[src/rtl/serdes_lb_pkg.sv]
// serdes_lb_pkg: shared constants and FSM state type for the SERDES loopback checker
package serdes_lb_pkg;
  localparam int LANES = 8;
  localparam logic [7:0] COMMA_BYTE = 8'hBC;
  localparam logic [7:0] FILL_BYTE = 8'h4A;
  typedef enum logic [1:0] {HUNT, VERIFY, LOCKED} lb_state_e;
endpackage

[src/rtl/serdes_lb_word_cmp.sv]
// serdes_lb_word_cmp: classifies a 64-bit word against the one-comma/seven-fill loopback pattern
module serdes_lb_word_cmp
  import serdes_lb_pkg::*;
(
  input  logic [63:0] data,
  input  logic [7:0]  k,
  input  logic [7:0]  nit,
  input  logic [7:0]  disp_err,
  output logic        good,
  output logic [2:0]  lane
);
  always_comb begin
    lane = 3'd0;
    for (int i = 0; i < LANES; i++)
      if (k[i]) lane = i[2:0];
    good = (k == (8'd1 << lane)) && ~|nit && ~|disp_err;
    for (int i = 0; i < LANES; i++)
      good &= data[8*i +: 8] == ((3'(i) == lane) ? COMMA_BYTE : FILL_BYTE);
  end
endmodule

[config.mk]
export PLATFORM = ihp-sg13g2
export DESIGN_NAME = serdes_lb_word_cmp
export DESIGN_NICKNAME = d
export VERILOG_FILES = /design/src/rtl/serdes_lb_pkg.sv /design/src/rtl/serdes_lb_word_cmp.sv
export SDC_FILE = /design/constraint.sdc
export NUM_CORES = 1
export LEC_CHECK = 0
export BUFFER_PORTS_ARGS = -buffer_cell sg13g2_buf_2
export CAP_MARGIN = 30
export CORE_AREA = 18 18 81 84
export DETAILED_ROUTE_END_ITERATION = 10
export DIE_AREA = 0 0 99 102
export PLACE_DENSITY = 0.7
export SETUP_SLACK_MARGIN = 0.2
export SLEW_MARGIN = 20
export SYNTH_ARGS = -nofsm -noshare
export SYNTH_HDL_FRONTEND = slang
export SYNTH_SLANG_ARGS = --single-unit
[constraint.sdc]
create_clock -name vclk -period 0.9
set_input_delay 0.135 -clock vclk [all_inputs]
set_output_delay 0.135 -clock vclk [all_outputs]
set_load 0.02 [all_outputs]
==> impl_metrics.yaml, run 1 <==
timing:
  hold_violations: 0
  fin_crit_ps: 1290
  slew_headroom: 0.933
  rsz0062_at_grt: "true"
  setup_violations: 4
  fmax_mhz: 775
  whs_ps: 534
  setup_slack_ps: -391
  drv_fanout: 0
  tightestPinTransition_ps: 169
  slew_viol_final: 0
  timing.final.crit_share: 1.43
critical_path:
  critPathCaptureType: "primary output"
  timing.critical_path.to: "good"
  worst-path-max-fanout: 5
  critPathKind: "in -> out"
  crit_required_ps: 760
  startpoint_type: "input pin"
  startpoint: "k[7]"
  critPathArrivalTime_ps: 1160
worst_hold_path:
  hp-class: "in -> out"
final_layout:
  final.fill_count: 232
  antenna_cells: 0
  layout_common_cells: "88 x buf_2, 31 x buf_1, 16 x nor2b_1"
  seq_area_um2: 0
  fin_util: 0.648
  mostFrequentLayoutCell: "buf_2"
  syn_to_final_growth_pct: 146
  drive_gt1_frac: 0.461
  multi_input_area_um2: 1030
  flops_and_latches: 0
  final_nets: 331
  clkbuf_count: 0
synthesis:
  synthMuxAreaShare: 0.0516
  synth-xor-area-share: 0
  synth_fp_nets: 197
  yosys_warnings: 0
  yosysSeqAreaShare: 0
  synth-compound-area-share: 0.114
  synth.distinct_cells: 20
  synth_top_area_share: 0.138
  syn_avg_cell_area_um2: 9.67
  synthCells: 109
  ys_top_cells_by_area: "nor2b_1 14%, nor4_1 13%, nand4_1 11%, nand2b_1 10%, inv_1 6.7%"
  syn_area_um2: 1050
  yosysTopAreaCell: "nor2b_1"
  yosys.area_share.simple: 0.768
  synth_comb_area_leader: "simple AND/OR/NAND/NOR gates"
floorplanning:
  die_x_um: 99
  die_h_um: 102
  core_area_um2: 4010
  start_util: 0.263
  num_io_pins: 92
  n_tap_cell: 0
  die-area_um2: 10100
  rows: 17
pwr:
  power_density_nw_per_um2: 136
  internal_power_uw: 236
  comb_power_uw: 352
  share_comb_of_total_power: 1.000
  p_sw_uw: 116
  peakVddDrop_uv: 1150
  p_leak_nw: 109
  pwr-share-seq: 0
  powerSeq_uw: 0
  switching_share: 0.328
  finalPower_uw: 352
  top_power_group: "combinational logic"
route:
  drtAntennaViolNets: 0
  drc: 0
  dr.first_iter.drc_count: 65
  viasPerCell: 4.80
  wl_um: 5400
  dr.pass1.iters: 4
  vias: 1158
  wire_per_inst_um: 22.4
place:
  hpwl_um: 4220
  portBuffers: 92
  gp_congestion: 0.600
outcome:
  violations: "negative setup slack"
  status: "finished with violations"
global_route:
  grt_max_degree: 8
  antenna_found_initial: 0
  grt_pass1_vias: 1157
  grt_first_pass_wirelength_um: 7550
  grt_remaining_overflow: 0
  grt_use_total: 0.0663
run:
  drv_cap: 0
clock_tree:
  ctsHoldBuffers: 0
==> worst min path at each step <==
stage / startpoint / endpoint / cells after the start / slack [ps]
after CTS: k[7] / lane[0] / 4 / 540
after global placement: k[7] / lane[0] / 4 / 570
after detailed placement: k[6] / lane[0] / 4 / 570
final: k[7] / lane[0] / 4 / 530
after global routing: k[7] / lane[0] / 4 / 550
after floorplan: k[7] / lane[0] / 1 / 370
==> critical path: stages <==
cell and delay (ps):
buf_16 60, or4_1 280, buf_1 110, nor3_2 70, a21o_1 80, nand4_1 150
nor4_2 140, buf_2 140
==> metrics by stage <==
step | instance area (um^2) | worst slack (ps) | TNS [ps] | std cells
2_1_floorplan | 1060 | -216 | -216 | 109
3_3_place_gp | 2110 | -380 | -442 | 230
3_5_place_dp | 2110 | -383 | -443 | 230
4_1_cts | 2390 | -311 | -685 | 240
5_1_grt | 2600 | -494 | -1080 | 241
6_report | 2600 | -391 | -828 | 241
==> area by class of cell <==
cell class	count	area share
timing repair buffer	132	0.567
multi-input combinational	96	0.396
inverter	13	0.0370
==> layer usage <==
layer	wire (um)	vias up	track usage
Metal5	0	-	0
Metal4	182	0	0
Metal3	2430	24	0.109
Metal2	2800	469	0.161
Metal1	-	665	-
==> cell families (layout without fill, tap and decap cells) <==
group	after synthesis	in the layout
simple gates	81	81
mux	3	3
compound gates	12	12
buf+inv	13	145
==> synth_stat cells <==
cell / n
nand2b_1: 12
a22oi_1: 2
inv_1: 13
a21o_1: 2
nor4_2: 2
a21oi_1: 3
nor4_1: 13
nor3_1: 3
nand3b_1: 1
nor2_1: 8
nand2_1: 6
o21ai_1: 5
mux2_1: 3
nand3_1: 1
nand4_1: 11
nor2b_1: 16
and4_1: 3
or2_1: 1
or4_1: 2
and2_1: 2
==> power by group through the flow <==
stage	combinational, mW	clock, mW	sequential (mW)
2_1_floorplan	0.0726	0	0
3_3_place_gp	0.252	0	0
3_5_place_dp	0.255	0	0
4_1_cts	0.303	0	0
5_1_grt	0.378	0	0
==> timing repair <==
| item | in CTS | in global routing |
|---|---|---|
| pin swaps | 9 | 8 |
| gates cloned | 0 | 0 |
| setup endpoints to repair | 4 | 4 |
| setup buffers | 10 | 1 |
| gates resized for setup | 23 | 15 |
Note: power is estimated with default switching activity, not from simulation.
==> run 2: changes to the inputs <==
- REMOVE_ABC_BUFFERS: not set -> 1
==> run 2 against run 1 <==
  * The flow still finishes with violations (negative setup slack)
  * Critical path depth decreased by 1
  * Global-route usage is 0.64 points lower
  * Sequential share of layout area unchanged
  * Design area shrank 3.0%
  * Via count shrank 5.2%
  * Die area unchanged
  * Hold slack better by 34 ps
  * First-iteration DRC count is 43% lower
  * Critical endpoint unchanged
  * Largest power group unchanged
  * Highest routed layer unchanged
==> impl_metrics.yaml, run 2 (synthesis gave the netlist of run 1 again) <==
pwr:
  p_sw_uw: 111
  power_density_nw_per_um2: 134
  share_comb_of_total_power: 1.000
  comb_power_uw: 339
  pwr-share-seq: 0
  peakVddDrop_uv: 1210
  p_leak_nw: 117
  powerSeq_uw: 0
  top_power_group: "combinational logic"
  switching_share: 0.328
  internal_power_uw: 227
place:
  portBuffers: 92
  gp_congestion: 0.616
  place_inst: 228
  hpwl_um: 4300
route:
  dr.first_iter.drc_count: 37
  wl_um: 4980
  wl_metal3_um: 2360
  vias: 1098
  drc: 0
  dr.pass1.iters: 4
  wl_metal4_um: 62
  wl_metal2_um: 2560
  drtAntennaViolNets: 0
  wire_per_inst_um: 21.6
  viasPerCell: 4.75
critical_path:
  critPathArrivalTime_ps: 1080
  cp_slowest_cell: "or4_1"
  crit_required_ps: 760
  worst-path-max-fanout: 4
  cpPeakStageDelay_ps: 280
  crit_chain: "buf_16 > or4_1 > nor3_2 > a21o_1 > nand4_1 > nor4_2 > buf_2"
  critPathKind: "in -> out"
  startpoint_type: "input pin"
  critPathCaptureType: "primary output"
final_layout:
  fin_cells: 231
  seq_area_um2: 0
  final.fill_count: 233
  syn_to_final_growth_pct: 139
  layout_common_cells: "85 x buf_2, 23 x buf_1, 15 x nor2b_1"
  mostFrequentLayoutCell: "buf_2"
  clkbuf_count: 0
  antenna_cells: 0
  final_nets: 321
  drive_gt1_frac: 0.485
  flops_and_latches: 0
  multi_input_area_um2: 1040
floorplanning:
  rows: 17
  n_tap_cell: 0
  die_h_um: 102
  start_util: 0.263
  die-area_um2: 10100
  core_area_um2: 4010
  num_io_pins: 92
  die_x_um: 99
global_route:
  grt_first_pass_wirelength_um: 6880
  grt_use_total: 0.0600
  antenna_found_initial: 0
  grt_pass1_vias: 1128
  grt_max_degree: 8
  grt_remaining_overflow: 0
timing:
  timing.final.crit_share: 1.35
  fmax_mhz: 822
  setup_violations: 2
  slew_viol_final: 0
  hold_violations: 0
  setup_slack_ps: -317
  slew_headroom: 0.933
  rsz0062_at_grt: "true"
  fin_crit_ps: 1220
  drv_fanout: 0
  setup_tns_ps: -351
  tightestPinTransition_ps: 168
worst_hold_path:
  hp-class: "in -> out"
run:
  drv_cap: 0
outcome:
  violations: "negative setup slack"
  status: "finished with violations"
==> run 2: changes by cell type in the layout (fill, tap and decap cells not counted) <==
cell,previous run,this run
buf_1,31,23
buf_16,7,5
buf_2,88,85
buf_8,5,8
inv_1,11,10
inv_8,2,3
nor2b_1,16,15
nor2b_2,0,1
nor4_1,11,10
nor4_2,4,5
==> run 2: final cells by class <==
type | instances | share of cell area
Timing Repair Buffer | 122 | 0.543
Multi-Input combinational cell | 96 | 0.414
Inverter | 13 | 0.0432
==> run 2: timing repair <==
item                                    4_1_cts  5_1_grt
setup buffers                                 2        1
resized for setup                            17       25
pin swaps                                     4       13
hold buffers                                  0        0
endpoints found under the setup margin        4        4
==> run 2: per-layer routing <==
layer | GRT usage | vias to the layer above | part of all wire
Metal1 | - | 644 | -
Metal2 | 0.131 | 438 | 0.51
Metal3 | 0.110 | 16 | 0.47
Metal4 | 0 | 0 | 0.012
Metal5 | 0 | - | 0
==> run 2: path summary, 6_finish.rpt <==
kind  start  endpoint  slack [ps]  cells past startpoint
max    k[6]      good        -320                      7
min    k[7]   lane[0]         570                      4
==> run 2: per-stage QoR <==
stage / setup WS (ps) / hold WS (ps) / power, mW / util / cell area, um^2
global route: -407 / 584 / 0.363 / 0.629 / 2520
global placement: -338 / 601 / 0.249 / 0.520 / 2090
CTS: -312 / 590 / 0.279 / 0.558 / 2240
detailed placement: -361 / 607 / 0.252 / 0.520 / 2090
floorplan: -243 / 367 / 0.0722 / - / 1050
finish: -317 / 569 / 0.339 / 0.629 / 2520
==> run 2: power groups by stage <==
| stage | Sequential [mW] | Combinational (mW) | Clock, mW |
|---|---|---|---|
| after floorplan | 0 | 0.0722 | 0 |
| after global placement | 0 | 0.249 | 0 |
| after detailed placement | 0 | 0.252 | 0 |
| after CTS | 0 | 0.279 | 0 |
| after global routing | 0 | 0.363 | 0 |
==> run 2: critical path: cells and delay by family <==
| family | cells | cell delay, ps |
|---|---|---|
| AO/OA/AOI/OAI | 1 | 90 |
| AND/OR/NAND/NOR | 4 | 670 |
| buffers and inverters | 2 | 190 |
==> run 3: changes to the inputs <==
- PLACE_DENSITY: 0.7 -> 0.68
- clock period: 0.9 -> 1.5 ns (I/O delays scaled with it)
==> run 3 against run 2 <==
  * The run now ends clean
  * Hold slack gained 130 ps
  * First-iteration DRC count grew 2.7%
  * Count of clock-buffer cells in the layout is the same
  * Non-clock buffer count shrank 21
  * Largest power group unchanged
==> impl_metrics.yaml, run 3 (synthesis gave the netlist of run 1 again) <==
pwr:
  internal_power_uw: 103
  share_comb_of_total_power: 0.999
  switching_share: 0.353
  top_power_group: "combinational logic"
  pwr-share-seq: 0
  peakVddDrop_uv: 571
  p_sw_uw: 56.2
  comb_power_uw: 159
  power_density_nw_per_um2: 75.2
  p_leak_nw: 129
  powerSeq_uw: 0
timing:
  whs_ps: 695
  drv_fanout: 0
  slew_viol_final: 0
  slew_headroom: 0.939
  setup_slack_ps: 53.3
  setup_violations: 0
  fmax_mhz: 691
  timing.final.crit_share: 0.964
  rsz0062_at_grt: "true"
  fin_crit_ps: 1450
  tightestPinTransition_ps: 152
  hold_violations: 0
route:
  drc: 0
  vias: 1028
  dr.pass1.iters: 3
  wl_metal2_um: 2410
  viasPerCell: 4.90
  dr.first_iter.drc_count: 38
  wire_per_inst_um: 22.7
  wl_um: 4760
  wl_metal3_um: 2340
  wl_metal4_um: 9
  drtAntennaViolNets: 0
global_route:
  grt_max_degree: 8
  grt_first_pass_wirelength_um: 6900
  antenna_found_initial: 0
  grt_remaining_overflow: 0
  grt_pass1_vias: 1107
  grt_use_total: 0.0609
floorplanning:
  num_io_pins: 92
  die_x_um: 99
  core_area_um2: 4010
  n_tap_cell: 0
  die-area_um2: 10100
  rows: 17
  die_h_um: 102
  start_util: 0.263
critical_path:
  critPathArrivalTime_ps: 1220
  crit_required_ps: 1270
  worst-path-max-fanout: 4
  startpoint_type: "input pin"
  critPathCaptureType: "primary output"
  critPathKind: "in -> out"
final_layout:
  drive_gt1_frac: 0.481
  seq_area_um2: 0
  mostFrequentLayoutCell: "buf_2"
  syn_to_final_growth_pct: 101
  final.fill_count: 257
  final_nets: 300
  flops_and_latches: 0
  clkbuf_count: 0
  antenna_cells: 0
  layout_common_cells: "89 x buf_2, 16 x nor2b_1, 13 x inv_1"
place:
  hpwl_um: 4160
  gp_congestion: 0.618
  dp_slack_ps: 53.9
  portBuffers: 92
run:
  drv_cap: 0
worst_hold_path:
  hold_depth: 3
  hp-class: "in -> out"
outcome:
  status: "finished, final reports clean"
clock_tree:
  ctsHoldBuffers: 0
run 3: changes by cell type in the layout (fill, tap and decap cells not counted), sizes merged:
cell | previous run | this run
buf | 122 | 101
run 3: repair_timing:
action,CTS,global route
setup buffers,6,2
gates resized for setup,10,5
pin swaps,10,8
setup endpoints to repair,1,1
gates cloned,0,0
run 3: cell type report:
type	count	area, um^2	area share
multi-input combinational	96	1020	0.482
inverter	13	70.8	0.0334
timing repair buffer	101	1030	0.484
run 3: path summary, 6_finish.rpt:
path	from	endpoint	slack [ps]
max	k[6]	good	50
min	k[7]	lane[0]	690
run 3: power groups by stage:
stage / combinational [mW] / sequential, mW / clock, mW
2_1_floorplan: 0.0433 / 0 / 0
3_3_place_gp: 0.136 / 0 / 0
3_5_place_dp: 0.138 / 0 / 0
4_1_cts: 0.150 / 0 / 0
5_1_grt: 0.173 / 0 / 0
run 3: through the flow:
| step | TNS, ps | power [mW] | instances | utilization | instance area [um^2] |
|---|---|---|---|---|---|
| global route | -5.27 | 0.173 | 210 | 0.529 | 2120 |
| CTS | 0 | 0.150 | 208 | 0.509 | 2040 |
| detailed placement | 0 | 0.138 | 202 | 0.473 | 1900 |
| floorplan | 0 | 0.0433 | 109 | - | 1050 |
| finish | 0 | 0.159 | 210 | 0.529 | 2120 |
| global placement | 0 | 0.136 | 202 | 0.473 | 1900 |
run 3: worst max-delay path: stages:
cell	delay (ps)
buf_16	60
or4_1	240
buf_2	100
nor4_2	100
mux2_1	130
o21ai_1	70
nor4_2	150
buf_2	130
run 3: per-layer routing:
metal   track usage  share of wire  vias up
Metal5            0              0        -
Metal1            -              -      601
Metal4            0         0.0019        0
Metal3        0.108           0.49        2
Metal2        0.138           0.51      425
